File: config.mk
export PLATFORM = ihp-sg13g2
export DESIGN_NAME = vga_rect_fill
export DESIGN_NICKNAME = d
export VERILOG_FILES = /design/src/rtl/vga_rect_fill.sv
export SDC_FILE = /design/constraint.sdc
export NUM_CORES = 1
export LEC_CHECK = 0
export ABC_AREA = 1
export BUFFER_PORTS_ARGS = -buffer_cell sg13g2_buf_4
export CAP_MARGIN = 10
export CORE_AREA = 18 18 138 200
export DETAILED_ROUTE_END_ITERATION = 7
export DIE_AREA = 0 0 156 218
export GPL_ROUTABILITY_DRIVEN = 0
export HOLD_SLACK_MARGIN = 0.02
export PLACE_DENSITY = 0.66
export RECOVER_POWER = 50
export SLEW_MARGIN = 20
export SYNTH_ARGS = -nofsm -noshare
export SYNTH_HDL_FRONTEND = slang
export SYNTH_SLANG_ARGS = --single-unit
File: constraint.sdc
create_clock -name CLK -period 2.5 [get_ports CLK]
set_input_delay 0.125 -clock CLK [delete_from_list [all_inputs] [get_ports CLK]]
set_output_delay 0.125 -clock CLK [all_outputs]
set_load 0.01 [all_outputs]
File: src/rtl/vga_rect_fill.sv
// Rectangle-fill engine feeding the VGA framebuffer write port.
// Single-cell MCU writes always take the port; fill writes stall around them.
module vga_rect_fill #(
    parameter int COLS = 80,
    parameter int ROWS = 60
) (
    input  logic        CLK,
    input  logic        RST,
    input  logic        START,
    input  logic [6:0]  X0,
    input  logic [5:0]  Y0,
    input  logic [6:0]  X1,
    input  logic [5:0]  Y1,
    input  logic [7:0]  COLOR,
    input  logic [12:0] CPU_WA,
    input  logic [7:0]  CPU_WD,
    input  logic        CPU_WE,
    output logic [12:0] WA,
    output logic [7:0]  WD,
    output logic        WE,
    output logic        BUSY,
    output logic        DONE
);

    localparam logic [6:0] XLIM = 7'(COLS - 1);
    localparam logic [5:0] YLIM = 6'(ROWS - 1);

    typedef enum logic [1:0] {
        IDLE  = 2'd0,
        SETUP = 2'd1,
        FILL  = 2'd2,
        FIN   = 2'd3
    } state_t;

    state_t      state_q;

    // Raw corners as latched on START; clamping happens in SETUP.
    logic [6:0]  cx_q [2];
    logic [5:0]  cy_q [2];
    logic [7:0]  color_q;

    logic [6:0]  xmin_q, xmax_q, x_q;
    logic [5:0]  ymin_q, ymax_q, y_q;

    logic [12:0] wa_q;
    logic [7:0]  wd_q;
    logic        we_q;
    logic        busy_q;
    logic        done_q;

    logic [6:0]  cx_clamp_d [2];
    logic [5:0]  cy_clamp_d [2];
    logic [6:0]  xmin_d, xmax_d;
    logic [5:0]  ymin_d, ymax_d;
    logic        row_end_d;
    logic        last_cell_d;

    generate
        for (genvar gi = 0; gi < 2; gi++) begin : g_clamp
            assign cx_clamp_d[gi] = (cx_q[gi] > XLIM) ? XLIM : cx_q[gi];
            assign cy_clamp_d[gi] = (cy_q[gi] > YLIM) ? YLIM : cy_q[gi];
        end
    endgenerate

    assign xmin_d = (cx_clamp_d[0] < cx_clamp_d[1]) ? cx_clamp_d[0] : cx_clamp_d[1];
    assign xmax_d = (cx_clamp_d[0] < cx_clamp_d[1]) ? cx_clamp_d[1] : cx_clamp_d[0];
    assign ymin_d = (cy_clamp_d[0] < cy_clamp_d[1]) ? cy_clamp_d[0] : cy_clamp_d[1];
    assign ymax_d = (cy_clamp_d[0] < cy_clamp_d[1]) ? cy_clamp_d[1] : cy_clamp_d[0];

    assign row_end_d   = (x_q == xmax_q);
    assign last_cell_d = row_end_d && (y_q == ymax_q);

    always_ff @(posedge CLK or posedge RST) begin
        if (RST) begin
            state_q <= IDLE;
            cx_q[0] <= '0;
            cx_q[1] <= '0;
            cy_q[0] <= '0;
            cy_q[1] <= '0;
            color_q <= '0;
            xmin_q  <= '0;
            xmax_q  <= '0;
            ymin_q  <= '0;
            ymax_q  <= '0;
            x_q     <= '0;
            y_q     <= '0;
            wa_q    <= '0;
            wd_q    <= '0;
            we_q    <= 1'b0;
            busy_q  <= 1'b0;
            done_q  <= 1'b0;
        end else begin
            we_q   <= 1'b0;
            done_q <= 1'b0;

            // The MCU owns the port in any state whenever it writes.
            if (CPU_WE) begin
                we_q <= 1'b1;
                wa_q <= CPU_WA;
                wd_q <= CPU_WD;
            end

            case (state_q)
                IDLE: begin
                    if (START) begin
                        cx_q[0] <= X0;
                        cy_q[0] <= Y0;
                        cx_q[1] <= X1;
                        cy_q[1] <= Y1;
                        color_q <= COLOR;
                        busy_q  <= 1'b1;
                        state_q <= SETUP;
                    end
                end

                SETUP: begin
                    xmin_q  <= xmin_d;
                    xmax_q  <= xmax_d;
                    ymin_q  <= ymin_d;
                    ymax_q  <= ymax_d;
                    x_q     <= xmin_d;
                    y_q     <= ymin_d;
                    state_q <= FILL;
                end

                FILL: begin
                    // A cycle lost to the MCU holds the raster position.
                    if (!CPU_WE) begin
                        we_q <= 1'b1;
                        wa_q <= {y_q, x_q};
                        wd_q <= color_q;
                        if (last_cell_d) begin
                            busy_q  <= 1'b0;
                            done_q  <= 1'b1;
                            state_q <= FIN;
                        end else if (row_end_d) begin
                            x_q <= xmin_q;
                            y_q <= y_q + 6'd1;
                        end else begin
                            x_q <= x_q + 7'd1;
                        end
                    end
                end

                FIN: begin
                    state_q <= IDLE;
                end

                default: begin
                    state_q <= IDLE;
                end
            endcase
        end
    end

    assign WA   = wa_q;
    assign WD   = wd_q;
    assign WE   = we_q;
    assign BUSY = busy_q;
    assign DONE = done_q;

endmodule

; ---- Word-level counts from Yosys, hierarchy flattened
; Index checks and enable logic that the tools add are counted.
[word_totals]
latchBits = 0
reg_bits = 93
ramBits = 0
in_bits = 59
memories = 0
out_inout_bits = 24
rom_bits = 0
[op_classes]
n_eq_ne = 10
shifts = 0
n_lt_le_gt_ge = 6
muxes = 36
reduce_logical = 9
div = 0
addsub = 2
multipliers = 0
n_bitwise = 0
[ops]
columns = operator, n
row1 = $mux 7, 7
row2 = $mux 6, 7
row3 = $mux 13, 3
row4 = $mux 8, 3
row5 = $gt 7x7->1 const B, 2
row6 = $pmux 7 s2, 1
row7 = $gt 6x6->1 const B, 2
row8 = $pmux 6 s2, 1
row9 = $ne 2x2->1 const B, 5
row10 = $mux 1, 9
row11 = $pmux 2 s4, 1
row12 = $reduce_and 4->1, 2
row13 = $add 7x1->7 const B, 1
row14 = $eq 7x7->1, 1
row15 = $lt 7x7->1, 1
row16 = $add 6x1->6 const B, 1
row17 = $eq 6x6->1, 1
row18 = $lt 6x6->1, 1
row19 = $mux 2, 3
row20 = $reduce_and 3->1, 2
row21 = $eq 2x2->1 const B, 2
row22 = $reduce_bool 2->1, 2
row23 = $eq 2x1->1 const B, 1
row24 = $logic_not 2->1, 1
row25 = 3 further kinds, 3

; ---- Depth between registers and ports, before layout
; Gate-level depths: netlist of the first run.
[depth]
depth_word = 5
depth_mapped = 16
mapped_depth_nobuf = 16

; ---- Worst setup path before layout of the first run
; OpenSTA, ideal clock, no wires.
[synth_path]
kind = register to register
start = register x_q[0]
end = register y_q[5]
slack_ns = 1.208
t_arrival_ns = 1.170
synth_period_minus_slack_ns = 1.292
path_stages_with_launch = 11
required_ns = 2.378
path_cell_list = dfrbpq_1 -> buf_8 -> xnor2_1 -> nand2_1 -> nor3_1 -> and2_1 -> buf_4 -> nand4_1 -> nand3_1 -> buf_2 -> mux2_1
[synth_between]
elab_chain_cells = 4
word_cells_on_any_way = 5
cone_classes = eq/ne: 3 / reduce/logical: 2
[synth_lines]
columns = element, line_no
row1 = from (decl), 42  ; logic [6:0] xmin_q, xmax_q, x_q;
row2 = from (signal assigned), 121  ; x_q <= xmin_d;
row3 = from (signal assigned), 137  ; x_q <= xmin_q;
row4 = from (signal assigned), 140  ; x_q <= x_q + 7'd1;
row5 = $eq 7x7->1 *, 70  ; assign row_end_d = (x_q == xmax_q);
row6 = $logic_and 1x1->1, 71  ; assign last_cell_d = row_end_d && (y_q == ymax_q);
row7 = $ne 2x2->1 (no line), -
row8 = $reduce_and 4->1 (no line) *, -
row9 = to (signal assigned), 122  ; y_q <= ymin_d;
row10 = to (signal assigned), 138  ; y_q <= y_q + 6'd1;
row11 = to (decl), 43  ; logic [5:0] ymin_q, ymax_q, y_q;
; Mark *: on every way between the ends. The rest lies on a longest branch, timed or not.
; A chain may end at the register's enable or synchronous reset.

; ---- Final worst setup path of the first run
[layout_path]
start = register cx_q[5] (netlist bit)
end = register xmin_q[0]
[layout_between]
elab_chain_cells = 4
[layout_lines]
columns = element, line_no
row1 = from (decl), 38  ; logic [6:0] cx_q [2];
row2 = $gt 7x7->1, 60  ; assign cx_clamp_d[gi] = (cx_q[gi] > XLIM) ? XLIM : cx_q[gi];
row3 = $mux 7 *, 60
row4 = $lt 7x7->1, 65  ; assign xmin_d = (cx_clamp_d[0] < cx_clamp_d[1]) ? cx_clamp_d[0] : cx_clamp_d[1];
row5 = $mux 7 *, 65
row6 = to (signal assigned), 117  ; xmin_q <= xmin_d;
row7 = to (decl), 42
; Marked as above.

==> metrics.csv, run 1 <==
stage,metric,value,unit
die,tap cells,0,
pwr,leak pwr,689,nW
timing,final setup violation count,0,
layout,"most common cell after layout, fill and taps aside",nand2_1,
routing,Metal4 WL post-DR,286,um
timing,Final min period,1.72,ns
timing,Worst-Margin Slew,0.299,ns
global_route,largest net degree at the start of global routing,17,
cts,TritonCTS Sinks,93,
yosys,main area contributors after synthesis,"dfrbpq_1, nand2_1, a21oi_1",
layout,fin area,0.0115,mm2
timing,PnR worst setup slack,0.785,ns
timing,FMAX,583,MHz
cts,CTS tree,built,
timing,"Hold Violations, Final",0,
global_route,vias in the first global route,4417,
min_path,worst hold path class,primary input to register,
routing,post-route ant nets,0,
global_route,GRT overflow,0,
routing,Initial DRC Count,220,
layout,Area growth syn-to-layout,30.8,%
yosys,Netlist cell types,28,
pwr,VDD IR-drop max,7.62,mV
outcome,failing checks,max-fanout violations,
cts,post-cts sizing count,0,
timing,Slew headroom,0.881,
routing,total number of vias,4306,
timing,max-fanout violation count,1,
critical_path,crit-path max FO,8,
routing,Metal3 wire length,7.77,mm
critical_path,Crit Path Class,register to register,
routing,drt pass-1 iters,4,
yosys,Post-Syn Nets,646,
yosys,Ys Warns,1,
die,FP Rows,47,
die,Die X,156,um
yosys,Main synth FF type,dfrbpq_1,
routing,Vias/cell,5.71,
cts,CTS Buf Count,17,
run,max_cap viols,0,
routing,DRC,0,
yosys,post-synthesis sequential area ratio,0.517,
routing,wl on Metal2,9.35,mm
layout,most frequent cells in the layout,"nand2_1, dfrbpq_1, inv_1",
critical_path,Critical Path Sink Type,register,
critical_path,Critical Path AT,1.89,ns
cts,"Clk pin slew, worst setup/hold paths",0.03,ns
placement,Area after DPL,0.0101,mm2
cts,H-tree levels,4,
global_route,first-pass GRT wire length,27.5,mm
timing,unrepaired setup endpoints after global routing,no,
cts,clk buf depth,2,
yosys,number of synthesized register bits,93,
global_route,initial antenna violation count,0,
die,die area,0.0340,mm2
critical_path,"Req. time, crit path",2.67,ns
yosys,leading area contributor after synthesis,dfrbpq_1,
die,IO Pins,83,
yosys,Mapped Cells,587,
timing,hold slack,0.0430,ns
critical_path,Critical Path Source Type,register,
timing,Setup Skew,0.0130,ns
global_route,gr usage total,0.0703,
layout,Post-layout nets,812,
layout,share of cells above drive strength 1,0.114,
placement,pre-CTS WS,0.822,ns
outcome,status,"finished, violations left",
yosys,post-synthesis instance area,0.00881,mm2
layout,n_diodes,0,
yosys,Mean Syn Cell Area,15.0,um2
placement,Port Buffers,82,
routing,wire length per cell,23.1,um
cts,CTS Root Cell,buf_8,
pwr,PwrDens,591,mW/mm2
yosys,top cell type's share of synthesized area,0.517,
cts,Clock Latency Late Sink,0.30,ns
placement,dpl hpwl,13.7,mm
die,die height,218,um
die,Core ar.,0.0212,mm2
pwr,total design power,0.00681,W
timing,Final Cycle Share,0.686,
timing,Fin Setup TNS,0,ns
die,Initial Utilization,0.415,
timing,Final Max Slew Viols,0,
routing,Routed WL,17.4,mm
routing by layer:
metal	track usage	part of all wire
Metal5	0	0
Metal4	0	0.016
Metal3	0.111	0.45
Metal2	0.177	0.54
synthesized netlist by cell type, types with 4 or more instances:
library cell  count
inv_1            64
nor3_1            9
buf_1            19
a22oi_1          11
mux2_1           22
nor2_1           63
nand2b_1          5
xor2_1            7
buf_2             4
nand2_2           7
nor2b_1           7
o21ai_1          41
nand2_1         107
a21oi_1          59
dfrbpq_1         93
nand3_1          51
worst max-delay path, cell delays in order, from the launching register on:
cell and delay [ns]:
dfrbpq_1 0.21, o21ai_1 0.18, nand2b_1 0.16, nor2_1 0.10, a21oi_1 0.05, nand2_1 0.05, nand2_1 0.06, nand2_2 0.04
nand2_2 0.11, nand2_2 0.08, buf_1 0.16, buf_1 0.16, nand2b_1 0.10, nand3_1 0.05, nor2b_1 0.10
report_power, final:
group          internal (W)  switching [W]  total [W]
registers           0.00292       0.000287    0.00320
clock network      0.000961       0.000447    0.00141
logic              0.000902        0.00130    0.00220
total               0.00478        0.00203    0.00681
sequential cells by signal (all words and copies together) (netlist names):
register,cells
WE,1
BUSY,1
y_q,6
xmin_q,7
x_q,7
WD,8
color_q,8
cy_q,12
state_q,2
WA,13
xmax_q,7
cx_q,14
DONE,1
ymax_q,6
what timing repair did:
action                    CTS  global route
setup buffers               0             0
hold buffers               42             4
hold endpoints to repair   42             4
cells by family after synthesis:
logic type,count (synthesis),share of synthesized area
AOI/OAI and AO/OA,114,0.121
xor gates and xnor gates,9,0.0148
buffers and inverters,92,0.0680
DFF,93,0.517
muxes,22,0.0453
and+or+nand+nor,257,0.234
layout make-up:
cell class	count	area (um2)
Fill cell	1189	9710
Sequential cell	93	4560
Multi-Input combinational cell	402	3660
Timing Repair Buffer	173	2180
Clock buffer	17	749
Inverter	66	363
Clock inverter	3	16.3
path summary, 6_finish.rpt:
kind                       slack [ns]       start  cells past startpoint   endpoint
setup / recovery                 0.78     cx_q[5]                     14  xmin_q[0]
hold / removal                   0.04  CPU_WA[10]                      3     WA[10]
setup reg to reg                 0.78     cx_q[5]                     14  xmin_q[0]
hold reg to reg                  0.30       WA[2]                      2      WA[2]
max in group asynchronous        1.46         RST                      5     y_q[2]
min in group asynchronous        0.32         RST                      2  ymax_q[3]
per-stage QoR:
| stage | instances | util |
|---|---|---|
| final | 754 | 0.543 |
| after global routing | 754 | 0.543 |
| after CTS | 750 | 0.544 |
| after detailed placement | 688 | 0.475 |
| after global placement | 688 | 0.475 |
| after floorplan | 587 | - |
No activity file was read; power rests on OpenSTA's default activity.
==> run 2, diff against run 1 <==
- ABC_AREA: 1 -> 0
- CORE_AREA: 18 18 138 200 -> 18 18 142 207
- DIE_AREA: 0 0 156 218 -> 0 0 160 225
- clock period: 2.5 -> 1.6 ns (I/O delays scaled with it)
==> run 2 against run 1 <==
Net effect: combinational power increased by 110%; clock power increased by 56%; core utilization increased by 0.96 points; the flow still finishes with violations (max-fanout violations); synthesized cell count decreased by 4.4%; power increased by 74%; hold slack improved by 0.057 ns; synthesized area increased by 7.6%; critical endpoint is now x_q[4]; sequential share of layout area decreased by 3.4 points; sequential power increased by 56%.
==> metrics.csv, run 2 <==
stage,metric,value,unit,change
timing,Setup Skew,0.00723,ns,was 0.0130 ns
die,Die X,160,um,was 156 um
layout,Post-layout nets,824,,was 812
cts,H-tree levels,4,,unchanged
outcome,failing checks,max-fanout violations,,unchanged
die,FP Rows,49,,was 47
routing,total number of vias,4719,,was 4306
yosys,Main synth FF type,dfrbpq_1,,unchanged
critical_path,crit-path max FO,5,,was 8
routing,Vias/cell,6.16,,was 5.71
global_route,first-pass GRT wire length,30.5,mm,was 27.5 mm
timing,Final Max Slew Viols,0,,unchanged
layout,fin area,0.0126,mm2,was 0.0115 mm2
pwr,P_int,0.00835,W,was 0.00478 W
routing,wire length per cell,25.4,um,was 23.1 um
die,Initial Utilization,0.415,,about the same
layout,share of cells above drive strength 1,0.155,,was 0.114
layout,most flop-heavy register,cx_q,,unchanged
min_path,Worst Hold Endpoint,BUSY,,was WA[10]
layout,most frequent cells in the layout,"dfrbpq_1, buf_1, buf_4",,"was nand2_1, dfrbpq_1, inv_1"
timing,FMAX,657,MHz,was 583 MHz
cts,Clock Latency Late Sink,0.30,ns,about the same
pwr,leak pwr,751,nW,was 689 nW
critical_path,Critical Path Source Type,register,,unchanged
run,max_cap viols,0,,unchanged
pwr,VDD IR-drop max,34.4,mV,was 7.62 mV
timing,Slew headroom,0.887,,was 0.881
timing,Final min period,1.52,ns,was 1.72 ns
routing,drt pass-1 iters,4,,unchanged
pwr,clock group share of total power,0.185,,was 0.207
global_route,gr usage total,0.0724,,was 0.0703
critical_path,Crit Path Class,register to register,,unchanged
critical_path,crit path max-delay cell type,o21ai_1,,was dfrbpq_1
critical_path,most frequent CP cell,o21ai_1,,was nand2_2
die,Core ar.,0.0228,mm2,was 0.0212 mm2
yosys,top-count cell post-synth,dfrbpq_1,,was nand2_1
yosys,top cell type's share of synthesized area,0.481,,was 0.517
yosys,Mean Syn Cell Area,16.9,um2,was 15.0 um2
timing,hold slack,0.100,ns,was 0.0430 ns
critical_path,worst r2r src,cx_q[12],,was cx_q[5]
critical_path,Critical Path AT,1.68,ns,was 1.89 ns
cts,CTS tree,built,,unchanged
die,tap cells,0,,unchanged
cts,TritonCTS Sinks,93,,unchanged
pwr,Gate power share,0.393,,was 0.323
layout,n_diodes,0,,unchanged
timing,Final Cycle Share,0.951,,was 0.686
timing,unrepaired setup endpoints after global routing,yes,,was no
pwr,Sequential Power Share,0.422,,was 0.470
timing,Worst-Margin Slew,0.283,ns,was 0.299 ns
global_route,GRT overflow,0,,unchanged
routing,Metal3 wire length,8.06,mm,was 7.77 mm
yosys,number of synthesized register bits,93,,unchanged
critical_path,worst path cell trace,"o21ai_1, nor2b_2, nor2_1, or2_1, buf_1, or4_1, and4_1, o21ai_1",,"was o21ai_1, nand2b_1, nor2_1, a21oi_1, nand2_1, nand2_1, nand2_2, nand2_2, nand2_2, buf_1, buf_1, nand2b_1, nand3_1, nor2b_1"
min_path,worst hold stages,3,,unchanged
die,die height,225,um,was 218 um
yosys,Post-Syn Nets,620,,was 646
pwr,switch share,0.295,,was 0.298
timing,"Hold Violations, Final",0,,unchanged
placement,Port Buffers,82,,unchanged
yosys,main area contributors after synthesis,"dfrbpq_1, mux2_1, o21ai_1",,"was dfrbpq_1, nand2_1, a21oi_1"
cts,clk buf depth,2,,unchanged
routing,post-route ant nets,0,,unchanged
timing,Fin Setup TNS,0,ns,unchanged
critical_path,Crit path buffers/inverters,1,,was 2
routing,Routed WL,19.4,mm,was 17.4 mm
timing,max-fanout violation count,1,,unchanged
critical_path,"Req. time, crit path",1.76,ns,was 2.67 ns
critical_path,r2r endpoint,x_q[4],,was xmin_q[0]
yosys,synth cell count leaders,"dfrbpq_1, o21ai_1, mux2_1",,"was nand2_1, dfrbpq_1, inv_1"
routing,Metal4 WL post-DR,716,um,was 286 um
pwr,P_sw,0.00350,W,was 0.00203 W
yosys,Mapped Cells,561,,was 587
pwr,PwrDens,939,mW/mm2,was 591 mW/mm2
placement,Area after DPL,0.0108,mm2,was 0.0101 mm2
cts,"Clk pin slew, worst setup/hold paths",0.03,ns,about the same
die,IO Pins,83,,unchanged
cts,CTS Buf Count,17,,unchanged
global_route,initial antenna violation count,0,,unchanged
placement,dpl hpwl,14.7,mm,was 13.7 mm
routing,uppermost layer routed,Metal5,,was Metal4
critical_path,Critical Path Sink Type,register,,unchanged
global_route,largest net degree at the start of global routing,17,,unchanged
global_route,vias in the first global route,4780,,was 4417
routing,Initial DRC Count,245,,was 220
min_path,worst hold path class,primary input to register,,unchanged
critical_path,FF-to-FF setup slack,0.08,ns,was 0.78 ns
yosys,post-synthesis instance area,0.00948,mm2,was 0.00881 mm2
outcome,status,"finished, violations left",,unchanged
yosys,Ys Warns,1,,unchanged
yosys,Netlist cell types,36,,was 28
die,die area,0.0360,mm2,was 0.0340 mm2
routing,DRC,0,,unchanged
critical_path,Reg2Reg Depth,8,,was 14
yosys,leading area contributor after synthesis,dfrbpq_1,,unchanged
min_path,hold_sp,START,,was CPU_WA[10]
routing,wl on Metal2,10.7,mm,was 9.35 mm
layout,Area growth syn-to-layout,33.1,%,was 30.8%
timing,final setup violation count,0,,unchanged
critical_path,Top delay family on crit path,simple AND/OR/NAND/NOR gates,,unchanged
yosys,post-synthesis sequential area ratio,0.481,,was 0.517
critical_path,Crit path largest cell delay,0.22,ns,was 0.21 ns
layout,"most common cell after layout, fill and taps aside",dfrbpq_1,,was nand2_1
cts,CTS Root Cell,buf_8,,unchanged
layout,number of flip-flops in the largest register,14,,unchanged
run 2: routing by layer:
layer / track usage / up-vias
Metal3: 0.107 / 120
Metal1: - / 2415
Metal2: 0.189 / 2182
Metal4: 0.00337 / 2
Metal5: 0 / -
run 2: power by group through the flow:
stage	Sequential [W]	Combinational, W	Clock [W]
after floorplan	0.00481	0.00357	0
after global placement	0.00501	0.00426	0
after detailed placement	0.00504	0.00436	0
after CTS	0.00501	0.00449	0.00223
after global routing	0.00509	0.00510	0.00233
final	0.00499	0.00465	0.00220
run 2: per-stage QoR:
stage | cells | setup WS, ns | util | power, W
global route | 766 | -0.0357 | 0.552 | 0.0125
global placement | 670 | 0.0783 | 0.472 | 0.00927
CTS | 751 | 0.0116 | 0.548 | 0.0117
floorplan | 561 | 0.0660 | - | 0.00838
finish | 766 | 0.0789 | 0.552 | 0.0118
detailed placement | 670 | -0.00299 | 0.472 | 0.00939
run 2: logic make-up (layout without fill, tap and decap cells):
family                    after synthesis  after routing  synth area share
and+or+nand+nor                       191            191             0.179
AOI/OAI and AO/OA                     128            128             0.132
DFF                                    93             93             0.481
buffers and inverters                  70            275            0.0626
muxes                                  62             62             0.120
xor gates and xnor gates               17             17            0.0260
run 2: worst register-to-register path, stage by stage, from the launching register on:
cell	delay (ns)
dfrbpq_2	0.20
o21ai_1	0.22
nor2b_2	0.22
nor2_1	0.07
or2_1	0.12
buf_1	0.13
or4_1	0.22
and4_1	0.11
o21ai_1	0.10
run 2: how the worst max path moves through the flow:
| stage | from | endpoint | slack, ns | cells past startpoint |
|---|---|---|---|---|
| 3_5_place_dp | cx_q[12] | xmin_q[5] | -0.003 | 9 |
| 3_3_place_gp | cx_q[11] | xmax_q[0] | 0.08 | 9 |
| 4_1_cts | cx_q[12] | xmin_q[5] | 0.01 | 8 |
| 5_1_grt | cx_q[11] | xmin_q[5] | -0.04 | 9 |
| 2_1_floorplan | cx_q[12] | x_q[0] | 0.07 | 10 |
| 6_report | cx_q[12] | x_q[4] | 0.08 | 8 |
run 2: repair_timing:
item,in CTS,in global routing
pin swaps,1,6
cloned,0,0
setup endpoints to repair,4,18
gates resized for setup,0,5
setup buffers,2,15
hold endpoints to repair,56,0
hold buffers,59,0
run 2: final cells by class:
cell class | instances | area (um2)
sequential | 93 | 4560
multi-input combinational | 398 | 4330
fill | 1184 | 10200
inverter | 20 | 109
clock buffer | 17 | 749
timing repair buffer | 235 | 2850
clock inverter | 3 | 16.3
==> run 3, diff against run 2 <==
- GPL_TIMING_DRIVEN: unset -> 0
==> run 3 against run 2 <==
Net effect: the run ends with max-fanout violations, negative setup slack unresolved; sequential share of layout area down 1.0 points; register-to-register slack got worse by 0.08 ns; combinational power up 14%; critical path depth grew 2; first-iteration DRC count rose by 19%; wire length rose by 13%; power grew 5.0%; setup slack got worse by 0.085 ns; global-route usage up 1.0 points; critical endpoint is now x_q[0].
==> metrics.csv, run 3 (same netlist as run 2, synthesis figures left out) <==
stage,metric,value,unit,change
die,Die X,160,um,unchanged
global_route,GRT overflow,0,,unchanged
timing,unrepaired setup endpoints after global routing,yes,,unchanged
timing,final setup violation count,1,,was 0
layout,Post-layout nets,860,,was 824
timing,Slew headroom,0.896,,was 0.887
cts,H-tree levels,4,,unchanged
timing,hold slack,0.164,ns,was 0.100 ns
die,die height,225,um,unchanged
layout,most frequent cells in the layout,"buf_1, dfrbpq_1, o21ai_1, buf_4, dlygate4sd3_1",,"was dfrbpq_1, buf_1, buf_4"
layout,Area growth syn-to-layout,37.1,%,was 33.1%
pwr,VDD IR-drop max,25.7,mV,was 34.4 mV
critical_path,Critical Path Source Type,register,,unchanged
routing,uppermost layer routed,Metal4,,was Metal5
cts,CTS Buf Count,17,,unchanged
critical_path,worst path cell trace,"buf_8, o21ai_1, buf_2, nor2b_2, a22oi_1, or2_2, a22oi_1, buf_4, mux2_2, a221oi_1",,"was o21ai_1, nor2b_2, nor2_1, or2_1, buf_1, or4_1, and4_1, o21ai_1"
die,FP Rows,49,,unchanged
layout,n_diodes,0,,unchanged
outcome,status,"finished, violations left",,unchanged
routing,Metal4 WL post-DR,1.52,mm,was 716 um
global_route,initial antenna violation count,0,,unchanged
placement,dpl hpwl,16.4,mm,was 14.7 mm
critical_path,Crit Path Class,register to register,,unchanged
routing,Vias/cell,6.27,,was 6.16
critical_path,Crit path largest cell delay,0.20,ns,was 0.22 ns
die,Initial Utilization,0.415,,unchanged
outcome,failing checks,"max-fanout violations, negative setup slack",,was max-fanout violations
layout,share of cells above drive strength 1,0.171,,was 0.155
cts,CTS Root Cell,buf_8,,unchanged
timing,"Hold Violations, Final",0,,unchanged
timing,Worst-Margin Slew,0.261,ns,was 0.283 ns
routing,wl on Metal2,11.3,mm,was 10.7 mm
die,IO Pins,83,,unchanged
pwr,PwrDens,957,mW/mm2,was 939 mW/mm2
layout,number of flip-flops in the largest register,14,,unchanged
routing,post-route ant nets,0,,unchanged
die,die area,0.0360,mm2,unchanged
timing,Final Max Slew Viols,0,,unchanged
critical_path,Critical Path AT,1.77,ns,was 1.68 ns
critical_path,crit-path max FO,7,,was 5
routing,Routed WL,21.9,mm,was 19.4 mm
timing,Final Cycle Share,1.00,,was 0.951
placement,Port Buffers,81,,was 82
routing,drt pass-1 iters,5,,was 4
cts,clk buf depth,2,,unchanged
cts,TritonCTS Sinks,93,,unchanged
die,tap cells,0,,unchanged
routing,Initial DRC Count,292,,was 245
pwr,leak pwr,733,nW,was 751 nW
cts,CTS tree,built,,unchanged
layout,"most common cell after layout, fill and taps aside",buf_1,,was dfrbpq_1
cts,"Clk pin slew, worst setup/hold paths",0.03,ns,about the same
cts,Clock Latency Late Sink,0.30,ns,about the same
timing,FMAX,623,MHz,was 657 MHz
routing,total number of vias,5025,,was 4719
layout,most flop-heavy register,cx_q,,unchanged
layout,# fillers,1155,,was 1184
global_route,gr usage total,0.0828,,was 0.0724
global_route,vias in the first global route,5029,,was 4780
timing,PnR worst setup slack,-0.00599,ns,was 0.0789 ns
critical_path,Critical Path Sink Type,register,,unchanged
timing,max-fanout violation count,1,,unchanged
die,Core ar.,0.0228,mm2,unchanged
routing,DRC,0,,unchanged
critical_path,"Req. time, crit path",1.76,ns,about the same
global_route,largest net degree at the start of global routing,17,,unchanged
min_path,worst hold path class,primary input to register,,unchanged
timing,Setup Skew,0.00985,ns,was 0.00723 ns
routing,Metal3 wire length,9.07,mm,was 8.06 mm
critical_path,crit path max-delay cell type,mux2_2,,was o21ai_1
run,max_cap viols,0,,unchanged
routing,wire length per cell,27.3,um,was 25.4 um
global_route,first-pass GRT wire length,34.0,mm,was 30.5 mm
timing,Final min period,1.61,ns,was 1.52 ns
pwr,total design power,0.0124,W,was 0.0118 W
critical_path,most frequent CP cell,a22oi_1,,was o21ai_1
-- run 3: changes by cell type in the layout (fill, tap and decap cells not counted), sizes merged --
cell	change
dlygate4sd2	+7
buf	+32
dlygate4sd3	-3
-- run 3: repair_timing --
item                                   CTS  global route
endpoints found under the hold margin   56             0
pin swaps                               14            19
setup buffers                           37            18
setup endpoints to repair               59            60
hold buffers                            56             0
gates resized for setup                 24            19
-- run 3: worst max-delay path, delay by kind of cell, from the launching register on --
family / cells / cell delay [ns]
AO/OA/AOI/OAI: 4 / 0.47
buffers and inverters: 3 / 0.35
AND/OR/NAND/NOR: 2 / 0.28
multiplexers: 1 / 0.20
flip-flops: 1 / 0.18
-- run 3: path summary, 6_finish.rpt --
kind                              end  slack (ns)      start  cells past startpoint
setup / recovery               x_q[0]      -0.006   cx_q[11]                     10
hold / removal               cx_q[12]        0.16      START                      4
setup reg to reg               x_q[0]      -0.006   cx_q[11]                     10
hold reg to reg             xmin_q[5]        0.29  xmin_q[5]                      2
max in group asynchronous        DONE        0.66        RST                      6
min in group asynchronous  color_q[3]        0.44        RST                      4
-- run 3: metal layers --
layer,global-route usage,vias up
Metal1,-,2507
Metal4,0.00475,0
Metal2,0.219,2318
Metal3,0.119,200
Metal5,0,-
-- run 3: cell type report --
| cell class | count | area, um2 | area share |
|---|---|---|---|
| plain buffers | 39 | 376 | 0.0289 |
| clock buffers | 17 | 749 | 0.0576 |
| clock inverters | 3 | 16.3 | 0.00126 |
| inverters | 20 | 109 | 0.00838 |
| multi-input cells | 398 | 4370 | 0.336 |
| flip-flops and latches | 93 | 4570 | 0.351 |
| repair buffers | 232 | 2820 | 0.217 |
-- run 3: stage by stage --
stage | worst slack [ns] | setup TNS [ns] | cell area, um2 | std cells | util
CTS | -0.0320 | -0.0320 | 12900 | 792 | 0.566
global route | -0.106 | -0.612 | 13000 | 802 | 0.569
detailed placement | -0.503 | -9.09 | 11000 | 684 | 0.480
global placement | -0.197 | -1.36 | 10700 | 642 | 0.466
finish | -0.00599 | -0.00599 | 13000 | 802 | 0.569
floorplan | 0.0660 | 0 | 9480 | 561 | -
-- run 3: where the power goes --
| group | switching [W] | internal, W |
|---|---|---|
| Sequential | 0.000413 | 0.00451 |
| Combinational | 0.00260 | 0.00271 |
| Clock | 0.000704 | 0.00150 |
